[src/rtl/srt4_pkg.sv]
// Shared definitions for the SRT-4 on-the-fly quotient converter.
// Holds the signed-digit codes produced by the SRT-4 quotient selection
// table, the datapath sizes and the converter FSM state type.
package srt4_pkg;

    localparam int NDIGITS = 4;
    localparam int QW      = 8;
    localparam int CW      = $clog2(NDIGITS);

    // Signed-digit codes: bit 2 is the sign, bits 1:0 the magnitude.
    localparam logic [2:0] D0  = 3'b000;
    localparam logic [2:0] DP1 = 3'b001;
    localparam logic [2:0] DP2 = 3'b010;
    localparam logic [2:0] DN1 = 3'b101;
    localparam logic [2:0] DN2 = 3'b110;

    typedef enum logic [1:0] {
        S_IDLE  = 2'd0,
        S_ACCUM = 2'd1,
        S_FINAL = 2'd2,
        S_DONE  = 2'd3
    } state_t;

endpackage

[src/rtl/srt4_quotient_converter_if.sv]
// Handshake bundle between a divider core (master) and the quotient
// converter (slave).
//   start        : begin a conversion (honoured only when idle)
//   digit_valid  : digit holds a quotient digit
//   digit        : signed-digit code
//   digit_ready  : converter accepts digits (ACCUM only)
//   sign_valid   : neg_rem holds the final remainder sign
//   neg_rem      : final remainder negative, quotient must be decremented
//   quotient     : corrected quotient
//   busy/done/err: status; state is a debug view of the FSM
//
// Handshake rule: a digit transfers on a rising edge where
// digit_valid && digit_ready; the sign transfers on a rising edge where
// sign_valid is high while the converter is in FINAL. Inputs seen at any
// other time are ignored, and a low valid simply stalls the converter.
interface srt4_quotient_converter_if;
    import srt4_pkg::*;

    logic          start;
    logic          digit_valid;
    logic [2:0]    digit;
    logic          digit_ready;
    logic          sign_valid;
    logic          neg_rem;
    logic [QW-1:0] quotient;
    logic          busy;
    logic          done;
    logic          err;
    state_t        state;

    modport master (
        output start, digit_valid, digit, sign_valid, neg_rem,
        input  digit_ready, quotient, busy, done, err, state
    );

    modport slave (
        input  start, digit_valid, digit, sign_valid, neg_rem,
        output digit_ready, quotient, busy, done, err, state
    );

endinterface

[src/rtl/srt4_otf_step.sv]
// One on-the-fly conversion step. Given the current pair Q / QM (QM = Q-1)
// and a signed quotient digit, produces the pair after appending the digit.
// Ports:
//   q, qm    : current conversion registers
//   digit    : signed-digit code
//   q_next   : Q after the digit
//   qm_next  : QM after the digit
//   illegal  : digit code is not one of the five legal codes
module srt4_otf_step
    import srt4_pkg::*;
(
    input  logic [QW-1:0] q,
    input  logic [QW-1:0] qm,
    input  logic [2:0]    digit,
    output logic [QW-1:0] q_next,
    output logic [QW-1:0] qm_next,
    output logic          illegal
);

    // Negative digits borrow from QM so no carry chain is ever needed;
    // an illegal code is appended as digit 0.
    always_comb begin
        q_next  = {q[QW-3:0], 2'b00};
        qm_next = {qm[QW-3:0], 2'b11};
        illegal = 1'b0;
        case (digit)
            D0: ;
            DP1: begin
                q_next  = {q[QW-3:0], 2'b01};
                qm_next = {q[QW-3:0], 2'b00};
            end
            DP2: begin
                q_next  = {q[QW-3:0], 2'b10};
                qm_next = {q[QW-3:0], 2'b01};
            end
            DN1: begin
                q_next  = {qm[QW-3:0], 2'b11};
                qm_next = {qm[QW-3:0], 2'b10};
            end
            DN2: begin
                q_next  = {qm[QW-3:0], 2'b10};
                qm_next = {qm[QW-3:0], 2'b01};
            end
            default: illegal = 1'b1;
        endcase
    end

endmodule

[src/rtl/srt4_quotient_converter.sv]
// SRT-4 quotient converter: accumulates four radix-4 signed digits into a
// binary quotient with on-the-fly conversion, then applies the final
// remainder-sign correction by choosing QM (= Q-1) when the remainder is
// negative.
// Ports:
//   clk  : rising-edge clock
//   rst  : synchronous active-high reset
//   bus  : slave side of srt4_quotient_converter_if
module srt4_quotient_converter
    import srt4_pkg::*;
(
    input  logic                          clk,
    input  logic                          rst,
    srt4_quotient_converter_if.slave      bus
);

    state_t        state, state_next;
    logic [CW-1:0] count;
    logic [QW-1:0] q, qm, quotient_r;
    logic [QW-1:0] q_step, qm_step;
    logic          step_illegal;
    logic          err_r;

    logic start_acc, digit_acc, sign_acc, last_digit;

    assign start_acc  = bus.start       && (state == S_IDLE);
    assign digit_acc  = bus.digit_valid && (state == S_ACCUM);
    assign sign_acc   = bus.sign_valid  && (state == S_FINAL);
    assign last_digit = (count == CW'(NDIGITS - 1));

    srt4_otf_step u_step (
        .q       (q),
        .qm      (qm),
        .digit   (bus.digit),
        .q_next  (q_step),
        .qm_next (qm_step),
        .illegal (step_illegal)
    );

    always_ff @(posedge clk) begin
        if (rst) state <= S_IDLE;
        else     state <= state_next;
    end

    always_comb begin
        state_next = state;
        case (state)
            S_IDLE:  if (start_acc)               state_next = S_ACCUM;
            S_ACCUM: if (digit_acc && last_digit) state_next = S_FINAL;
            S_FINAL: if (sign_acc)                state_next = S_DONE;
            S_DONE:                               state_next = S_IDLE;
            default:                              state_next = S_IDLE;
        endcase
    end

    always_ff @(posedge clk) begin
        if (rst) begin
            q          <= '0;
            qm         <= '1;
            count      <= '0;
            err_r      <= 1'b0;
            quotient_r <= '0;
        end else begin
            if (start_acc) begin
                q     <= '0;
                qm    <= '1;
                count <= '0;
                err_r <= 1'b0;
            end
            if (digit_acc) begin
                q     <= q_step;
                qm    <= qm_step;
                count <= count + CW'(1);
                if (step_illegal) err_r <= 1'b1;
            end
            if (sign_acc) quotient_r <= bus.neg_rem ? qm : q;
        end
    end

    // Every output is a register or a decode of the state register.
    assign bus.digit_ready = (state == S_ACCUM);
    assign bus.busy        = (state != S_IDLE);
    assign bus.done        = (state == S_DONE);
    assign bus.err         = err_r;
    assign bus.quotient    = quotient_r;
    assign bus.state       = state;

endmodule

[src/flat_wrapper.sv]
// flat-port wrapper written by rule: the top's interface ports become plain ports
module srt4_quotient_converter_flat import srt4_pkg::*;
  (clk, rst, bus_start, bus_digit_valid, bus_digit, bus_sign_valid, bus_neg_rem, bus_digit_ready, bus_quotient, bus_busy, bus_done, bus_err, bus_state);
  srt4_quotient_converter_if bus_i ();
  input  logic clk;
  input  logic rst;
  input wire logic [$bits(bus_i.start)-1:0] bus_start;
  input wire logic [$bits(bus_i.digit_valid)-1:0] bus_digit_valid;
  input wire logic [$bits(bus_i.digit)-1:0] bus_digit;
  input wire logic [$bits(bus_i.sign_valid)-1:0] bus_sign_valid;
  input wire logic [$bits(bus_i.neg_rem)-1:0] bus_neg_rem;
  output wire logic [$bits(bus_i.digit_ready)-1:0] bus_digit_ready;
  output wire logic [$bits(bus_i.quotient)-1:0] bus_quotient;
  output wire logic [$bits(bus_i.busy)-1:0] bus_busy;
  output wire logic [$bits(bus_i.done)-1:0] bus_done;
  output wire logic [$bits(bus_i.err)-1:0] bus_err;
  output wire logic [$bits(bus_i.state)-1:0] bus_state;
  assign bus_i.start = bus_start;
  assign bus_i.digit_valid = bus_digit_valid;
  assign bus_i.digit = bus_digit;
  assign bus_i.sign_valid = bus_sign_valid;
  assign bus_i.neg_rem = bus_neg_rem;
  assign bus_digit_ready = bus_i.digit_ready;
  assign bus_quotient = bus_i.quotient;
  assign bus_busy = bus_i.busy;
  assign bus_done = bus_i.done;
  assign bus_err = bus_i.err;
  assign bus_state = bus_i.state;
  srt4_quotient_converter u_core (.clk(clk), .rst(rst), .bus(bus_i));
endmodule
[config.mk]
export PLATFORM = ihp-sg13g2
export DESIGN_NAME = srt4_quotient_converter_flat
export DESIGN_NICKNAME = d
export VERILOG_FILES = /design/src/rtl/srt4_pkg.sv /design/src/rtl/srt4_quotient_converter_if.sv /design/src/rtl/srt4_otf_step.sv /design/src/rtl/srt4_quotient_converter.sv /design/src/flat_wrapper.sv
export SDC_FILE = /design/constraint.sdc
export NUM_CORES = 1
export LEC_CHECK = 0
export BUFFER_PORTS_ARGS = -buffer_cell sg13g2_buf_4
export CORE_AREA = 20 20 96 99
export DETAILED_ROUTE_END_ITERATION = 7
export DIE_AREA = 0 0 116 119
export PLACE_DENSITY = 0.71
export SETUP_SLACK_MARGIN = 0.2
export SLEW_MARGIN = 20
export SYNTH_ARGS = -nofsm -noshare
export SYNTH_HDL_FRONTEND = slang
export SYNTH_SLANG_ARGS = --single-unit
[constraint.sdc]
create_clock -name clk -period 1.3 [get_ports clk]
set_clock_uncertainty 0.05 [all_clocks]
set_input_delay 0.13 -clock clk [delete_from_list [all_inputs] [get_ports clk]]
set_output_delay 0.13 -clock clk [all_outputs]
set_load 0.1 [all_outputs]
[ihp-sg13g2_excerpts/config.mk]
# From ihp-sg13g2/config.mk (excerpt)
# The design's config.mk overrides what is set with ?=.
export DONT_USE_CELLS += \
sg13g2_lgcp_1 \
sg13g2_sighold \
sg13g2_slgcp_1 \
sg13g2_dfrbp_2
export IO_PLACER_V ?= Metal2
export IO_PLACER_H ?= Metal3
export CORE_MARGIN ?= 17.5
export PLACE_DENSITY ?= 0.65
export MIN_ROUTING_LAYER    ?= Metal2
export MAX_ROUTING_LAYER    ?= Metal5
[ihp-sg13g2_excerpts/tech.lef]
# From ihp-sg13g2/lef/sg13g2_tech.lef (excerpt)
LAYER Metal1
  TYPE ROUTING ;
  DIRECTION HORIZONTAL ;
  PITCH 0.42 ;
  WIDTH 0.16 ;
END Metal1
LAYER Metal2
  TYPE ROUTING ;
  DIRECTION VERTICAL ;
  PITCH 0.48 ;
  WIDTH 0.20 ;
END Metal2
LAYER Metal3
  TYPE ROUTING ;
  DIRECTION HORIZONTAL ;
  PITCH 0.42 ;
  WIDTH 0.20 ;
END Metal3
LAYER Metal4
  TYPE ROUTING ;
  DIRECTION VERTICAL ;
  PITCH 0.48 ;
  WIDTH 0.20 ;
END Metal4
LAYER Metal5
  TYPE ROUTING ;
  DIRECTION HORIZONTAL ;
  PITCH 0.42 ;
  WIDTH 0.20 ;
END Metal5
# From ihp-sg13g2/lef/sg13g2_stdcell.lef (excerpt)
SITE CoreSite
  CLASS CORE ;
  SIZE 0.48 BY 3.78 ;
END CoreSite
[ihp-sg13g2_excerpts/setRC.tcl]
# From ihp-sg13g2/setRC.tcl (excerpt)
# Resistance in kohm and capacitance in pF, per um of wire. Final timing uses extracted values instead.
set_layer_rc -layer Metal2 -resistance 2.53519E-03 -capacitance 1.69121E-04
set_layer_rc -layer Metal3 -resistance 1.54329E-03 -capacitance 1.82832E-04
set_layer_rc -layer Metal4 -resistance 6.31424E-04 -capacitance 1.66454E-04
set_layer_rc -layer Metal5 -resistance 6.84051E-04 -capacitance 8.57431E-05
set_wire_rc -signal -resistance 2.07259E-03 -capacitance 1.73072E-04
set_wire_rc -clock -resistance 2.48603E-03 -capacitance 1.44812E-04
[ihp-sg13g2_excerpts/cells.lib]
/* Parts of the Liberty data used for synthesis and timing (excerpt, values as in the source). It
   holds, for a selection of cell families, the type with the most total area after synthesis (run
   1). It also covers part of the worst setup path after layout (run 1). Delay tables are given for
   some arcs of that path. Everything else is left out. */
/* ihp-sg13g2/lib/sg13g2_stdcell_typ_1p20V_25C.lib */
library (sg13g2_stdcell_typ_1p20V_25C) {
  delay_model : table_lookup;
  capacitive_load_unit (1,pf);
  leakage_power_unit : "1pW";
  time_unit : "1ns";
  voltage_unit : "1V";
  nom_temperature : 25;
  nom_voltage : 1.2;
  operating_conditions (sg13g2_stdcell_typ_1p20V_25C) {
    process : 1;
    temperature : 25;
    voltage : 1.2;
  }
  lu_table_template (TIMING_DELAY_7x7ds1) {
    variable_1 : input_net_transition;
    variable_2 : total_output_net_capacitance;
  }
  cell (sg13g2_a21oi_1) {
    area : 9.072;
    cell_leakage_power : 114.477;
    pin (Y) {
      direction : "output";
      function : "!((A1*A2)+B1)";
      max_capacitance : 0.3;
    }
    pin (A1) {
      direction : "input";
      capacitance : 0.00301392;
    }
    pin (A2) {
      direction : "input";
      capacitance : 0.00304949;
    }
    pin (B1) {
      direction : "input";
      capacitance : 0.00287829;
    }
  }
  cell (sg13g2_buf_4) {
    area : 14.5152;
    pin (X) {
      direction : "output";
      function : "A";
      max_capacitance : 1.2;
      timing () {
        related_pin : "A";
        timing_sense : positive_unate;
        timing_type : combinational;
        cell_fall (TIMING_DELAY_7x7ds1) {
          index_1 ("0.0186, 0.0966, 0.174, 0.3294, 0.6408, 1.263, 2.5074");
          index_2 ("0.001, 0.0936, 0.156, 0.2592, 0.432, 0.72, 1.2");
          values ( \
            "0.0624446, 0.126646, 0.162059, 0.219971, 0.3164, 0.47678, 0.744084", \
            "0.0998451, 0.165055, 0.200625, 0.258456, 0.354944, 0.515315, 0.782426", \
            "0.124525, 0.191821, 0.227359, 0.285247, 0.381483, 0.541902, 0.809068", \
            "0.159644, 0.231784, 0.267445, 0.325087, 0.421314, 0.581694, 0.848629", \
            "0.206049, 0.287523, 0.324136, 0.381138, 0.476863, 0.636349, 0.903047", \
            "0.260422, 0.356317, 0.393672, 0.451581, 0.546171, 0.704788, 0.970741", \
            "0.316414, 0.433542, 0.476436, 0.536923, 0.632485, 0.792146, 1.05667" \
          );
        }
      }
    }
    pin (A) {
      direction : "input";
      capacitance : 0.00370215;
    }
  }
  cell (sg13g2_dfrbpq_1) {
    area : 48.9888;
    cell_leakage_power : 510.516;
    pin (Q) {
      direction : "output";
      function : "IQ";
      max_capacitance : 0.3;
    }
    pin (CLK) {
      direction : "input";
      capacitance : 0.00276968;
    }
    pin (D) {
      direction : "input";
      capacitance : 0.00141962;
    }
    pin (RESET_B) {
      direction : "input";
      capacitance : 0.00508666;
    }
    ff (IQ,IQN) {
      clear : "RESET_B'";
      clocked_on : "CLK";
      next_state : "D";
    }
  }
  cell (sg13g2_mux2_1) {
    area : 18.144;
    cell_leakage_power : 246.339;
    pin (X) {
      direction : "output";
      function : "(!S*A0)+(S*A1)";
      max_capacitance : 0.3;
    }
    pin (A0) {
      direction : "input";
      capacitance : 0.00278055;
    }
    pin (A1) {
      direction : "input";
      capacitance : 0.00288461;
    }
    pin (S) {
      direction : "input";
      capacitance : 0.00505031;
    }
  }
  cell (sg13g2_nor2_1) {
    area : 7.2576;
    cell_leakage_power : 82.9235;
    pin (Y) {
      direction : "output";
      function : "!(A+B)";
      max_capacitance : 0.3;
      timing () {
        related_pin : "A";
        timing_sense : negative_unate;
        timing_type : combinational;
        cell_rise (TIMING_DELAY_7x7ds1) {
          index_1 ("0.0186, 0.0966, 0.174, 0.3294, 0.6408, 1.263, 2.5074");
          index_2 ("0.001, 0.0234, 0.039, 0.0648, 0.108, 0.18, 0.3");
          values ( \
            "0.0419479, 0.172917, 0.262696, 0.410879, 0.65908, 1.07259, 1.76256", \
            "0.0656106, 0.20404, 0.294121, 0.442904, 0.691418, 1.10509, 1.79543", \
            "0.078468, 0.231196, 0.322426, 0.471306, 0.720053, 1.13415, 1.82326", \
            "0.0942048, 0.278964, 0.376611, 0.528871, 0.778382, 1.19248, 1.88214", \
            "0.113173, 0.354733, 0.468592, 0.635964, 0.89528, 1.31255, 2.0027", \
            "0.138483, 0.462657, 0.607311, 0.806095, 1.09842, 1.54006, 2.23976", \
            "0.171975, 0.607649, 0.801928, 1.06065, 1.41535, 1.92632, 2.68189" \
          );
        }
      }
    }
    pin (A) {
      direction : "input";
      capacitance : 0.00304068;
    }
    pin (B) {
      direction : "input";
      capacitance : 0.00291906;
    }
  }
}
Cells and area after synthesis (run 1), for the excerpt's cell types --
Cells by type:
- dfrbpq_1 | count 29, area of all instances 1420.7 um2
- nor2_1 | count 24, area of all instances 174.2 um2
- mux2_1 | count 9, area of all instances 163.3 um2
- a21oi_1 | count 11, area of all instances 99.8 um2
- buf_4 | count 2, area of all instances 29.0 um2
- types not in the excerpt (20) | count 89, area of all instances 914.3 um2
- total | count 164, area of all instances 2801.3 um2

Cell delays on the worst setup path of the routed design (run 1) --
Loads are pin plus wire capacitance. Wire resistance can move a delay away from a plain table lookup.
Launch: path kind input -> register, input arrival 0.1300 ns
Arc by arc:
- dlygate4sd3_1 | arc A->X, transitions fall->fall, wire delay to the input 0.0001 ns, slew at the input 0.0003 ns, output load 0.0050 pF, cell delay 0.3628 ns, output arrival 0.4929 ns
- buf_4 | arc A->X, transitions fall->fall, wire delay to the input 0.0000 ns, slew at the input 0.0424 ns, output load 0.0179 pF, cell delay 0.0856 ns, output arrival 0.5785 ns
- buf_1 | arc A->X, transitions fall->fall, wire delay to the input 0.0001 ns, slew at the input 0.0286 ns, output load 0.0323 pF, cell delay 0.1318 ns, output arrival 0.7104 ns
- nor2_1 | arc A->Y, transitions fall->rise, wire delay to the input 0.0003 ns, slew at the input 0.1056 ns, output load 0.0258 pF, cell delay 0.2209 ns, output arrival 0.9316 ns
- a21o_1 | arc A1->X, transitions rise->rise, wire delay to the input 0.0004 ns, slew at the input 0.2287 ns, output load 0.0034 pF, cell delay 0.1631 ns, output arrival 1.0952 ns
At the end point: data arrival time 1.0952 ns, required time 1.3478 ns, path slack 0.2526 ns

==> results of run 1 <==
-- timing repair --
action / 4_1_cts / 5_1_grt
hold buffers: 1 / 0
hold endpoints to repair: 1 / 0
endpoints found under the setup margin: 0 / 7
setup buffers: 0 / 0
gates resized for setup: 0 / 2
-- worst max-delay path, cell delays in order --
cell and delay, ns:
dlygate4sd3_1 0.36, buf_4 0.09, buf_1 0.13, nor2_1 0.22, a21o_1 0.16
-- flip-flops by register name (all words and copies together) (netlist names) --
name	flops
u_core.bus.err	1
u_core.bus.quotient	8
u_core.bus.state	2
u_core.count	2
u_core.q	8
u_core.qm	8
-- metrics by stage --
| stage | TNS (ns) | util [%] |
|---|---|---|
| 2_1_floorplan | -0.347 | - |
| 3_3_place_gp | 0 | 58.1 |
| 3_5_place_dp | 0 | 58.1 |
| 4_1_cts | 0 | 61.5 |
| 5_1_grt | 0 | 61.6 |
| 6_report | 0 | 61.6 |
-- synthesized netlist by cell type --
| cell | n | area [sq um] |
|---|---|---|
| dfrbpq_1 | 29 | 1420 |
| nand3_1 | 1 | 9.07 |
| nand2b_1 | 2 | 18.1 |
| o21ai_1 | 11 | 99.8 |
| tiehi | 1 | 7.26 |
| a221oi_1 | 6 | 87.1 |
| xor2_1 | 1 | 14.5 |
| or2_1 | 4 | 36.3 |
| nand2_1 | 3 | 21.8 |
| nand4_1 | 1 | 10.9 |
| buf_4 | 2 | 29.0 |
| nand2_2 | 1 | 10.9 |
| a21oi_1 | 11 | 99.8 |
| a21o_1 | 6 | 76.2 |
| a22oi_1 | 4 | 43.4 |
| and2_1 | 10 | 90.7 |
| nor2_1 | 24 | 174 |
| inv_1 | 5 | 27.2 |
| buf_1 | 6 | 43.5 |
| nor3_1 | 9 | 81.6 |
| mux2_2 | 6 | 120 |
| buf_2 | 1 | 9.07 |
| mux2_1 | 9 | 163 |
| nand3b_1 | 2 | 25.4 |
| nor2b_1 | 9 | 81.6 |
-- worst paths after layout --
kind,to,slack (ns),from
worst max-delay path,u_core.q[6],0.25,rst
worst min register to register,u_core.bus.quotient[3],0.27,u_core.bus.quotient[3]
worst max register to register,u_core.q[6],0.28,u_core.bus.state[0]
worst min-delay path,u_core.bus.state[0],0.05,bus_sign_valid
-- kinds of logic (layout without fill, tap and decap cells) --
| logic type | Yosys count | in the layout | share of synthesized area (%) |
|---|---|---|---|
| AO/OA/AOI/OAI | 38 | 38 | 14.5 |
| XOR/XNOR | 1 | 1 | 0.518 |
| buffers and inverters | 14 | 55 | 3.89 |
| flip-flops | 29 | 29 | 50.7 |
| multiplexers | 15 | 15 | 10.1 |
| other | 1 | 29 | 0.259 |
| AND/OR/NAND/NOR | 66 | 66 | 20.0 |
-- where the power goes --
group          switching, mW  internal [mW]
clock network          0.227          0.294
registers             0.0153           1.21
logic                  0.104         0.0766
total                  0.346           1.58
-- per-layer routing --
| metal | wire, um | up-vias | track usage [%] |
|---|---|---|---|
| Metal5 | 0 | - | 0 |
| Metal4 | 178 | 0 | 0.247 |
| Metal3 | 2250 | 39 | 8.33 |
| Metal2 | 2710 | 570 | 15.0 |
| Metal1 | - | 697 | - |
-- cell type report --
class                   instances  area (sq um)  share of cell area (%)
flip-flops and latches         29          1420                    40.4
multi-input cells             120          1270                    36.1
repair buffers                 34           417                    11.8
tie cells                      29           210                    5.96
clock buffers                  13           160                    4.52
inverters                       5          27.2                   0.771
clock inverters                 3          16.3                   0.463
==> results.txt, run 1 <==
- After synthesis the netlist holds a flip-flop and latch count of 29.
- Leak Pwr: 154 nW
- Measured against its own limit, the worst slew margin works out to 89.2%.
- Data arrival time of the worst path: 1.10 ns
- The max-slew violation count was 0.
* Time the final worst path needs with I/O delays and setup: 1.05 ns
- The initial utilization of the core area, before any placement, comes to 48.9%.
- Post-route ant nets: 0
* Critical path start-end classification: input pin to flip-flop
* Area inside the core boundary: 5730 sq um
* Growth of design area from synthesis to finish: 26.0%
- Excluding fillers, the count of instances in the completed layout stands at 233.
- Mapped Area: 2800 sq um
- On the final layout, the worst hold slack is 0.0548 ns.
- Mean cell area of the mapped netlist: 17.1 sq um
- The H-tree was split into 3 levels.
- In the final layout, the share of cells above drive strength 1 is 18.9%.
- The die covers 13800 sq um.
* R2r worst-path depth: 4
- Total of fill cells in the finished design: 319
- In the routed design, unresolved DRC markers number 0.
- Global placer's final weighted congestion: 0.504
- TritonCTS built the clock tree.
- Detail-routed net length per standard cell: 22.1 um
- The worst hold path belongs to the class input pin to flip-flop.
- After detailed placement, the design holds a cell count of 216.
* Cells after Synth: 164
- Final net count: 237
- Worst voltage drop across the vdd grid: 3.05 mV
* Global-route congestion overflow total: 0
- The tree is rooted in a buf_4.
- At the placement stage, the worst setup path has a slack of 0.248 ns.
- Most frequent cells in the layout: 31 x buf_4, 29 x tiehi, 27 x dfrbpq_1
- The tree built by TritonCTS fans out to 29 sinks.
* Ratio of final minimum period to clock period: 80.6%
- The clock reaches the later pin of the worst-skew pair after 0.22 ns.
- Counting distinct cell types in the post-synthesis netlist gives 25.
- Final critical-path setup slack: 0.253 ns
- For this run, the number of Yosys warnings is 1.
- The first global-routing pass estimated 8330 um of wire.
- Count of pins on the block boundary: 23
* Depth of the worst hold-timing path: 3
- Total CTS buffers: 9
- After detailed routing, the number of vias per cell comes to 5.61.
- The via count of the first global-routing pass came to 1358.
- The number of antenna violations at the first check in global routing was 0.
- Power spread over the standard cell area amounts to 546 nW/um^2.
- For this block, the via count after detailed routing is 1306.
- Summing all placed instances gives a cell area of 3330 sq um.
* Maximum clock rate: 0.955 GHz
- The initialized floorplan defines 20 standard-cell rows.
* Max Cap Violations: 0
- N_diodes: 0
- Maximum fanout encountered on the critical timing path: 7
- The die is 119 um tall.
- Half-perimeter wire length after detailed placement: 4090 um
- Total detailed-routing wirelength: 5140 um
* Startpoint type of the worst setup path: input pin
- Setup violations remaining at the end of the flow were counted as 0.
- Total Power Consumption: 1.93 mW
- Tapcells: 0
- Clock Tree Buf Depth: 2
- For the pin with the worst max-slew slack, the measured transition is 0.271 ns.
* Worst setup EP type: flip-flop
- Maximum number of pins on one net before global-route repair: 9
- Pins over their fanout limit: 0
* DIE WIDTH: 116 um
- Clock-pin slew was measured on the worst setup and hold paths at 0.04 ns.
- Setup repair after global routing left no endpoint under its margin.
* Violation count after the first detailed-route iteration: 62
- The finished cells cover 3530 sq um.
- The flow ran to the end, and the final reports show no timing, DRC or antenna violations.
- Worst path required time: 1.35 ns
- Quantity of I/O buffers inserted on ports: 22
- Global routing used 5.64% of the available tracks across all layers.
- The share of the Yosys chip area taken by registers is 50.7%.
- Most frequent standard cell in the layout excluding fill and tap cells: buf_4
- Hold violation count in the final report: 0
- Before antenna repair, the detailed router went through 4 iterations.
Power figures use the tool's default switching activity.
==> run 2: changes to the inputs <==
==> constraint.sdc (replaced) <==
create_clock -name clk -period 1.05 [get_ports clk]
set_clock_uncertainty 0.05 [all_clocks]
set_input_delay 0.105 -clock clk [delete_from_list [all_inputs] [get_ports clk]]
set_output_delay 0.105 -clock clk [all_outputs]
set_load 0.1 [all_outputs]
==> run 2 against run 1 <==
Via count increased by 6.8%. Non-clock buffer count rose by 17. First-iteration DRC count increased by 58%. Setup slack worse by 0.21 ns. Sequential share of layout area fell by 4.6 points. Clock-buffer cell count decreased by 1. Design area is 13% higher. Critical path type is now flip-flop to flip-flop. Highest routed layer unchanged.
==> results.txt, run 2 (synthesized netlist as in run 1, its figures left out) <==
- Run status: complete, no violations
* Maximum number of pins on one net before global-route repair: 9
* Max Cap Violations: 0
* Worst setup EP type: flip-flop
- Setup repair after global routing could not meet its margin everywhere.
- Antenna violations before repair: 0
* Uppermost layer routed: Metal4
- From bottom edge to top edge, the die measures 119 um.
- Maximum fanout encountered on the critical timing path: 6
- The clock reaches the later pin of the worst-skew pair after 0.22 ns.
- Across the VDD grid, the largest voltage drop is 9.44 mV.
- Most frequent standard cell in the layout excluding fill and tap cells: tiehi
* Pre-antenna DRT Iters: 4
- In the layout the commonest cells are 29 x tiehi, 28 x buf_4, 27 x dfrbpq_1.
- CTS Sinks: 29
* Global placer's final weighted congestion: 0.508
- Total Power Consumption: 2.46 mW
- Final critical-path setup slack: 0.0389 ns
- Number of max-slew violations in the final report: 0
* Data arrival time of the worst path: 1.06 ns
- Sum of buffers and inverters on the critical path: 1
- Setup violations remaining at the end of the flow were counted as 0.
- TritonCTS built the clock tree.
* Global-route congestion overflow total: 0
- Summed over all nets, wire length on Metal4 after detailed routing comes to 118 um.
* Max-slew headroom at the worst pin: 90.9%
- Detail-routed net length per standard cell: 23.7 um
- Critical path start-end classification: flip-flop to flip-flop
* Cell type group with the largest total delay on the critical path: flip-flops
* Ratio of final minimum period to clock period: 96.3%
- At the placement stage, the worst setup path has a slack of 0.0295 ns.
- Tapcells: 0
- Detailed-routed wire length on Metal3: 2300 um
* Final net count: 254
- For this run, the slowest stage of the critical path takes 0.22 ns.
* Cell at the slowest stage of the critical path: dfrbpq_2
- In the routed design, unresolved DRC markers number 0.
* Quantity of I/O buffers inserted on ports: 22
* Post-route ant nets: 0
- Summed negative setup slack over all endpoints: 0 ns
- The first global-routing pass estimated 9040 um of wire.
- Compared with the post-synthesis result, the final layout area differs by 42.2%.
- After detailed placement, the total cell area comes to 3340 sq um.
- Area inside the core boundary: 5730 sq um
* Fraction of layout cells with a size suffix above 1: 33.3%
- Overall routing resource usage: 6.04%
- Starting utilization of the core area: 48.9%
- In this run, the number of DRC markers left after iteration 0 of detailed routing was 98.
- N_diodes: 0
- The path class of the tightest hold or removal check is input pin to flip-flop.
- Routed via count divided by cell count: 5.60
- In the final routing, the length of wire on Metal2 measures 3480 um.
* Startpoint type of the worst setup path: flip-flop
- The tree is rooted in a buf_4.
- The die is 116 um wide.
- Count of pins on the block boundary: 23
- Clock-pin slew was measured on the worst setup and hold paths at 0.04 ns.
- Cells along the critical path: mux2_1 > buf_1 > a21oi_2 > and2_1 > a21o_1
- Half-perimeter wire length after detailed placement: 4090 um
* Via count: 1395
- Counting along the longest clock path gives a buffer depth of 2.
- For this design the static power due to leakage is 140 nW.
* Final design instance area without fill: 3980 sq um
* Pwr dens: 618 nW/um^2
- Max H-tree Level: 3
- Maximum clock rate: 0.989 GHz
* Worst path required time: 1.10 ns
- Number of global-route vias before repair: 1411
* Transition time at the pin with the least slew margin: 0.227 ns
* Time the final worst path needs with I/O delays and setup: 1.01 ns
- The die covers 13800 sq um.
- Total detailed-routing wirelength: 5900 um
- TritonCTS created 9 clock buffers.
- The number of max-fanout violations in the final report is 0.
- The total count of hold-check failures in the final report came to 0.
* Number of rows in the core area: 20
==> run 2: what timing repair did <==
action	CTS	global route
setup endpoints to repair	31	34
hold buffers	1	0
setup buffers	9	8
gates resized for setup	40	10
pin swaps	28	11
endpoints found under the hold margin	1	0
==> run 2: final timing paths <==
check	start	endpoint	slack, ns	depth (start not counted)
worst min-delay path	bus_sign_valid	u_core.bus.state[0]	0.03	3
worst min register to register	u_core.bus.quotient[3]	u_core.bus.quotient[3]	0.26	2
worst max register to register	u_core.bus.state[0]	u_core.q[3]	0.04	5
worst max-delay path	u_core.bus.state[0]	u_core.q[3]	0.04	5
==> run 2: power breakdown <==
part | internal, mW | switching, mW
clock network | 0.353 | 0.290
registers | 1.50 | 0.0220
logic | 0.146 | 0.154
total | 2.00 | 0.465
==> run 2: through the flow <==
step	utilization, %	hold slack [ns]	std cells
2_1_floorplan	-	0.205	192
3_3_place_gp	58.3	0.203	216
3_5_place_dp	58.3	0.207	216
4_1_cts	66.8	0.0132	241
5_1_grt	69.5	0.00911	249
6_report	69.5	0.0252	249
==> run 2: layout make-up <==
| cell class | count | area, sq um |
|---|---|---|
| clock buffers | 12 | 152 |
| clock inverters | 3 | 16.3 |
| fillers | 266 | 1750 |
| inverters | 5 | 27.2 |
| multi-input cells | 120 | 1430 |
| flip-flops and latches | 29 | 1420 |
| tie cells | 29 | 210 |
| repair buffers | 51 | 728 |
==> run 2: worst min-delay path, delay by kind of cell <==
kind | cells | cell delay [ns]
AO/OA/AOI/OAI | 1 | 0.06
buffers and inverters | 1 | 0.06
AND/OR/NAND/NOR | 1 | 0.04
==> run 2: routing by layer <==
metal,GRT usage (%),vias up
Metal4,0,0
Metal1,-,732
Metal2,17.1,636
Metal3,8.35,27
Metal5,0,-
==> run 3: changes to the inputs <==
--- a/config.mk
+++ b/config.mk
@@ -6,9 +6,9 @@
 export NUM_CORES = 1
 export LEC_CHECK = 0
 export BUFFER_PORTS_ARGS = -buffer_cell sg13g2_buf_4
-export CORE_AREA = 20 20 96 99
+export CORE_AREA = 24 24 100 103
 export DETAILED_ROUTE_END_ITERATION = 7
-export DIE_AREA = 0 0 116 119
+export DIE_AREA = 0 0 124 127
 export PLACE_DENSITY = 0.71
 export SETUP_SLACK_MARGIN = 0.2
 export SLEW_MARGIN = 20
==> run 3 against run 2 <==
Wire length down 7.2%. Highest routed layer unchanged. Critical path depth unchanged. Global-route usage is 0.98 points lower. Sequential power hardly changed. Utilization decreased by 3.5 points. Critical endpoint is now u_core.qm[1]. Setup slack gained 0.030 ns. Register-to-register slack improved by 0.03 ns. Design area decreased by 5.1%. Final cell count down 2.0%. Hold slack worse by 0.0021 ns.
==> results.txt, run 3 (synthesized netlist as in run 1, its figures left out) <==
- The run finished with clean final reports.
- At the worst endpoint, the required time is 1.11 ns.
- After detailed routing, the number of remaining DRC violations is 0.
- The post-route netlist has 29.5% of its cells at a drive strength greater than 1.
* Metal3 GRT Util: 7.28%
* Min-delay worst type: input pin to flip-flop
* Detailed-routed wire length on Metal3: 2240 um
- After routing the design area is 3780 sq um.
- Portion of total power attributed to combinational logic: 10.7%
* Antenna violations before repair: 0
* First-pass GRT wire length: 8710 um
- Metal2 wire length: 2990 um
- Unrepaired setup endpoints after global routing: true
- Placed cell areas: 3350 sq um
- TritonCTS built the clock tree.
- Most frequent cells in the layout: 29 x tiehi, 27 x buf_4, 27 x dfrbpq_1
- The cell sitting at the root of the clock tree is a buf_4.
- After clock tree synthesis, the clock-pin slew on the worst setup and hold paths is 0.04 ns.
- Maximum clock rate: 1.02 GHz
- Detailed placement finished with a half-perimeter wire length of 3900 um.
- In this run, the number of DRC markers left after iteration 0 of detailed routing was 110.
- Across the whole layout, storage elements account for 1420 sq um.
- In the finished design, the share of the clock period the worst path needs comes to 93.5%.
* Area inside the core boundary: 5730 sq um
- In this run the tightest slew margin relative to its limit is 92.9%.
- DIE WIDTH: 124 um
- Int Pwr: 1.98 mW
- For the pin with the worst max-slew slack, the measured transition is 0.179 ns.
- The analysis attributes to cell leakage a power of 147 nW.
* Growth of design area from synthesis to finish: 35.0%
* Final critical-path setup slack: 0.0685 ns
- Dpl ws: 0.0206 ns
- Summing internal, switching and leakage power gives 2.44 mW.
- The die is 127 um tall.
- Pre-antenna DRT Iters: 4
* Utilization after layout: 66.0%
- Total detailed-routing wirelength: 5480 um
- The finished layout holds 244 standard cells, fillers aside.
* Maximum number of pins on one net before global-route repair: 9
- Hold violation count in the final report: 0
* Pwr dens: 645 nW/um^2
* Number of rows in the core area: 20
- Power share of the sequential group: 62.3%
- Final hold slack: 0.0231 ns
* Part of the power in the clock network: 27.0%
* Quantity of I/O buffers inserted on ports: 22
- The worst setup path is launched from a flip-flop.
* Routed via count divided by cell count: 5.60
- STA puts the critical path data arrival time at 1.04 ns.
* Global placer's final weighted congestion: 0.491
- N_diodes: 0
* Switching part of the total power: 18.8%
* Tapcells: 0
* Summed negative setup slack over all endpoints: 0 ns
- The H-tree was split into 3 levels.
- Peak-usage layer in the global routing report: Metal2
- Across every metal layer, demand over resource in global routing totals 5.05%.
- For this block, the via count after detailed routing is 1367.
* Clock latency at the later pin of the worst-skew pair: 0.22 ns
- The longest clock path from root to sink contains 2 buffers.
- Time the final worst path needs with I/O delays and setup: 0.982 ns
* Detail-routed net length per standard cell: 22.4 um
- Count of pins on the block boundary: 23
* Critical path start-end classification: flip-flop to flip-flop
- The library cell used most frequently in the layout, excluding fill and tap cells, is tiehi.
- Setup violations, final: 0
* Global-route congestion overflow total: 0
* Post-route ant nets: 0
- Metal4 capacity usage during global routing: 0%
- Starting utilization of the core area: 48.9%
- After filler insertion, the fill cell instance count of the layout stands at 279.
- Worst voltage drop across the vdd grid: 4.40 mV
* Number of max-slew violations in the final report: 0
* WL Metal4: 240 um
* Total CTS buffers: 9
- Worst setup EP type: flip-flop
* CTS Sinks: 29
* Multi-input gate area in the final layout: 1370 sq um
* Switching power: 0.457 mW
* Global-route Metal2 utilization: 13.8%
- Total die area: 15700 sq um
- Final net count: 248
* Pins over their fanout limit: 0
* Maximum fanout encountered on the critical timing path: 7
- The tool flagged a number of max-cap violations equal to 0.
* Number of cells after detailed placement: 217
* Number of global-route vias before repair: 1397
==> run 3: cell count changes in the layout (fill, tap and decap cells not counted), sizes merged <==
| cell | before | now |
|---|---|---|
| dlygate4sd3 | 1 | 0 |
| buf | 62 | 58 |
==> run 3: path summary, 6_finish.rpt <==
kind	slack [ns]	end	cells after the start	start
hold reg to reg	0.27	u_core.bus.quotient[4]	2	u_core.bus.quotient[4]
hold / removal	0.02	u_core.bus.state[0]	3	bus_sign_valid
setup / recovery	0.07	u_core.qm[1]	5	u_core.bus.state[0]
setup reg to reg	0.07	u_core.qm[1]	5	u_core.bus.state[0]
==> run 3: timing repair <==
item	4_1_cts	5_1_grt
setup endpoints to repair	31	32
pin swaps	11	6
hold buffers	0	0
gates resized for setup	18	14
setup buffers	6	5
==> run 3: routing by layer <==
layer	share of wire [%]	up-vias
Metal5	0	-
Metal4	4.4	0
Metal3	41	31
Metal2	55	618
Metal1	-	718
==> run 3: layout make-up <==
cell class / count / area share (%)
clock inverters: 3 / 0.432
repair buffers: 45 / 15.1
flip-flops and latches: 29 / 37.6
clock buffers: 13 / 4.22
inverters: 5 / 0.719
multi-input cells: 120 / 36.3
tie cells: 29 / 5.56
==> run 3: critical path: stages, from the launching register on <==
cell	delay, ns
dfrbpq_2	0.21
mux2_1	0.18
nand2_2	0.14
buf_2	0.12
a22oi_1	0.08
or2_1	0.09
==> run 3: power by group through the flow <==
stage                     combinational, mW  sequential, mW  clock (mW)
after CTS                             0.243            1.52       0.674
after detailed placement              0.220            1.53           0
after global routing                  0.283            1.52       0.723
after floorplan                       0.155            1.54           0
final                                 0.261            1.52       0.659
after global placement                0.215            1.53           0
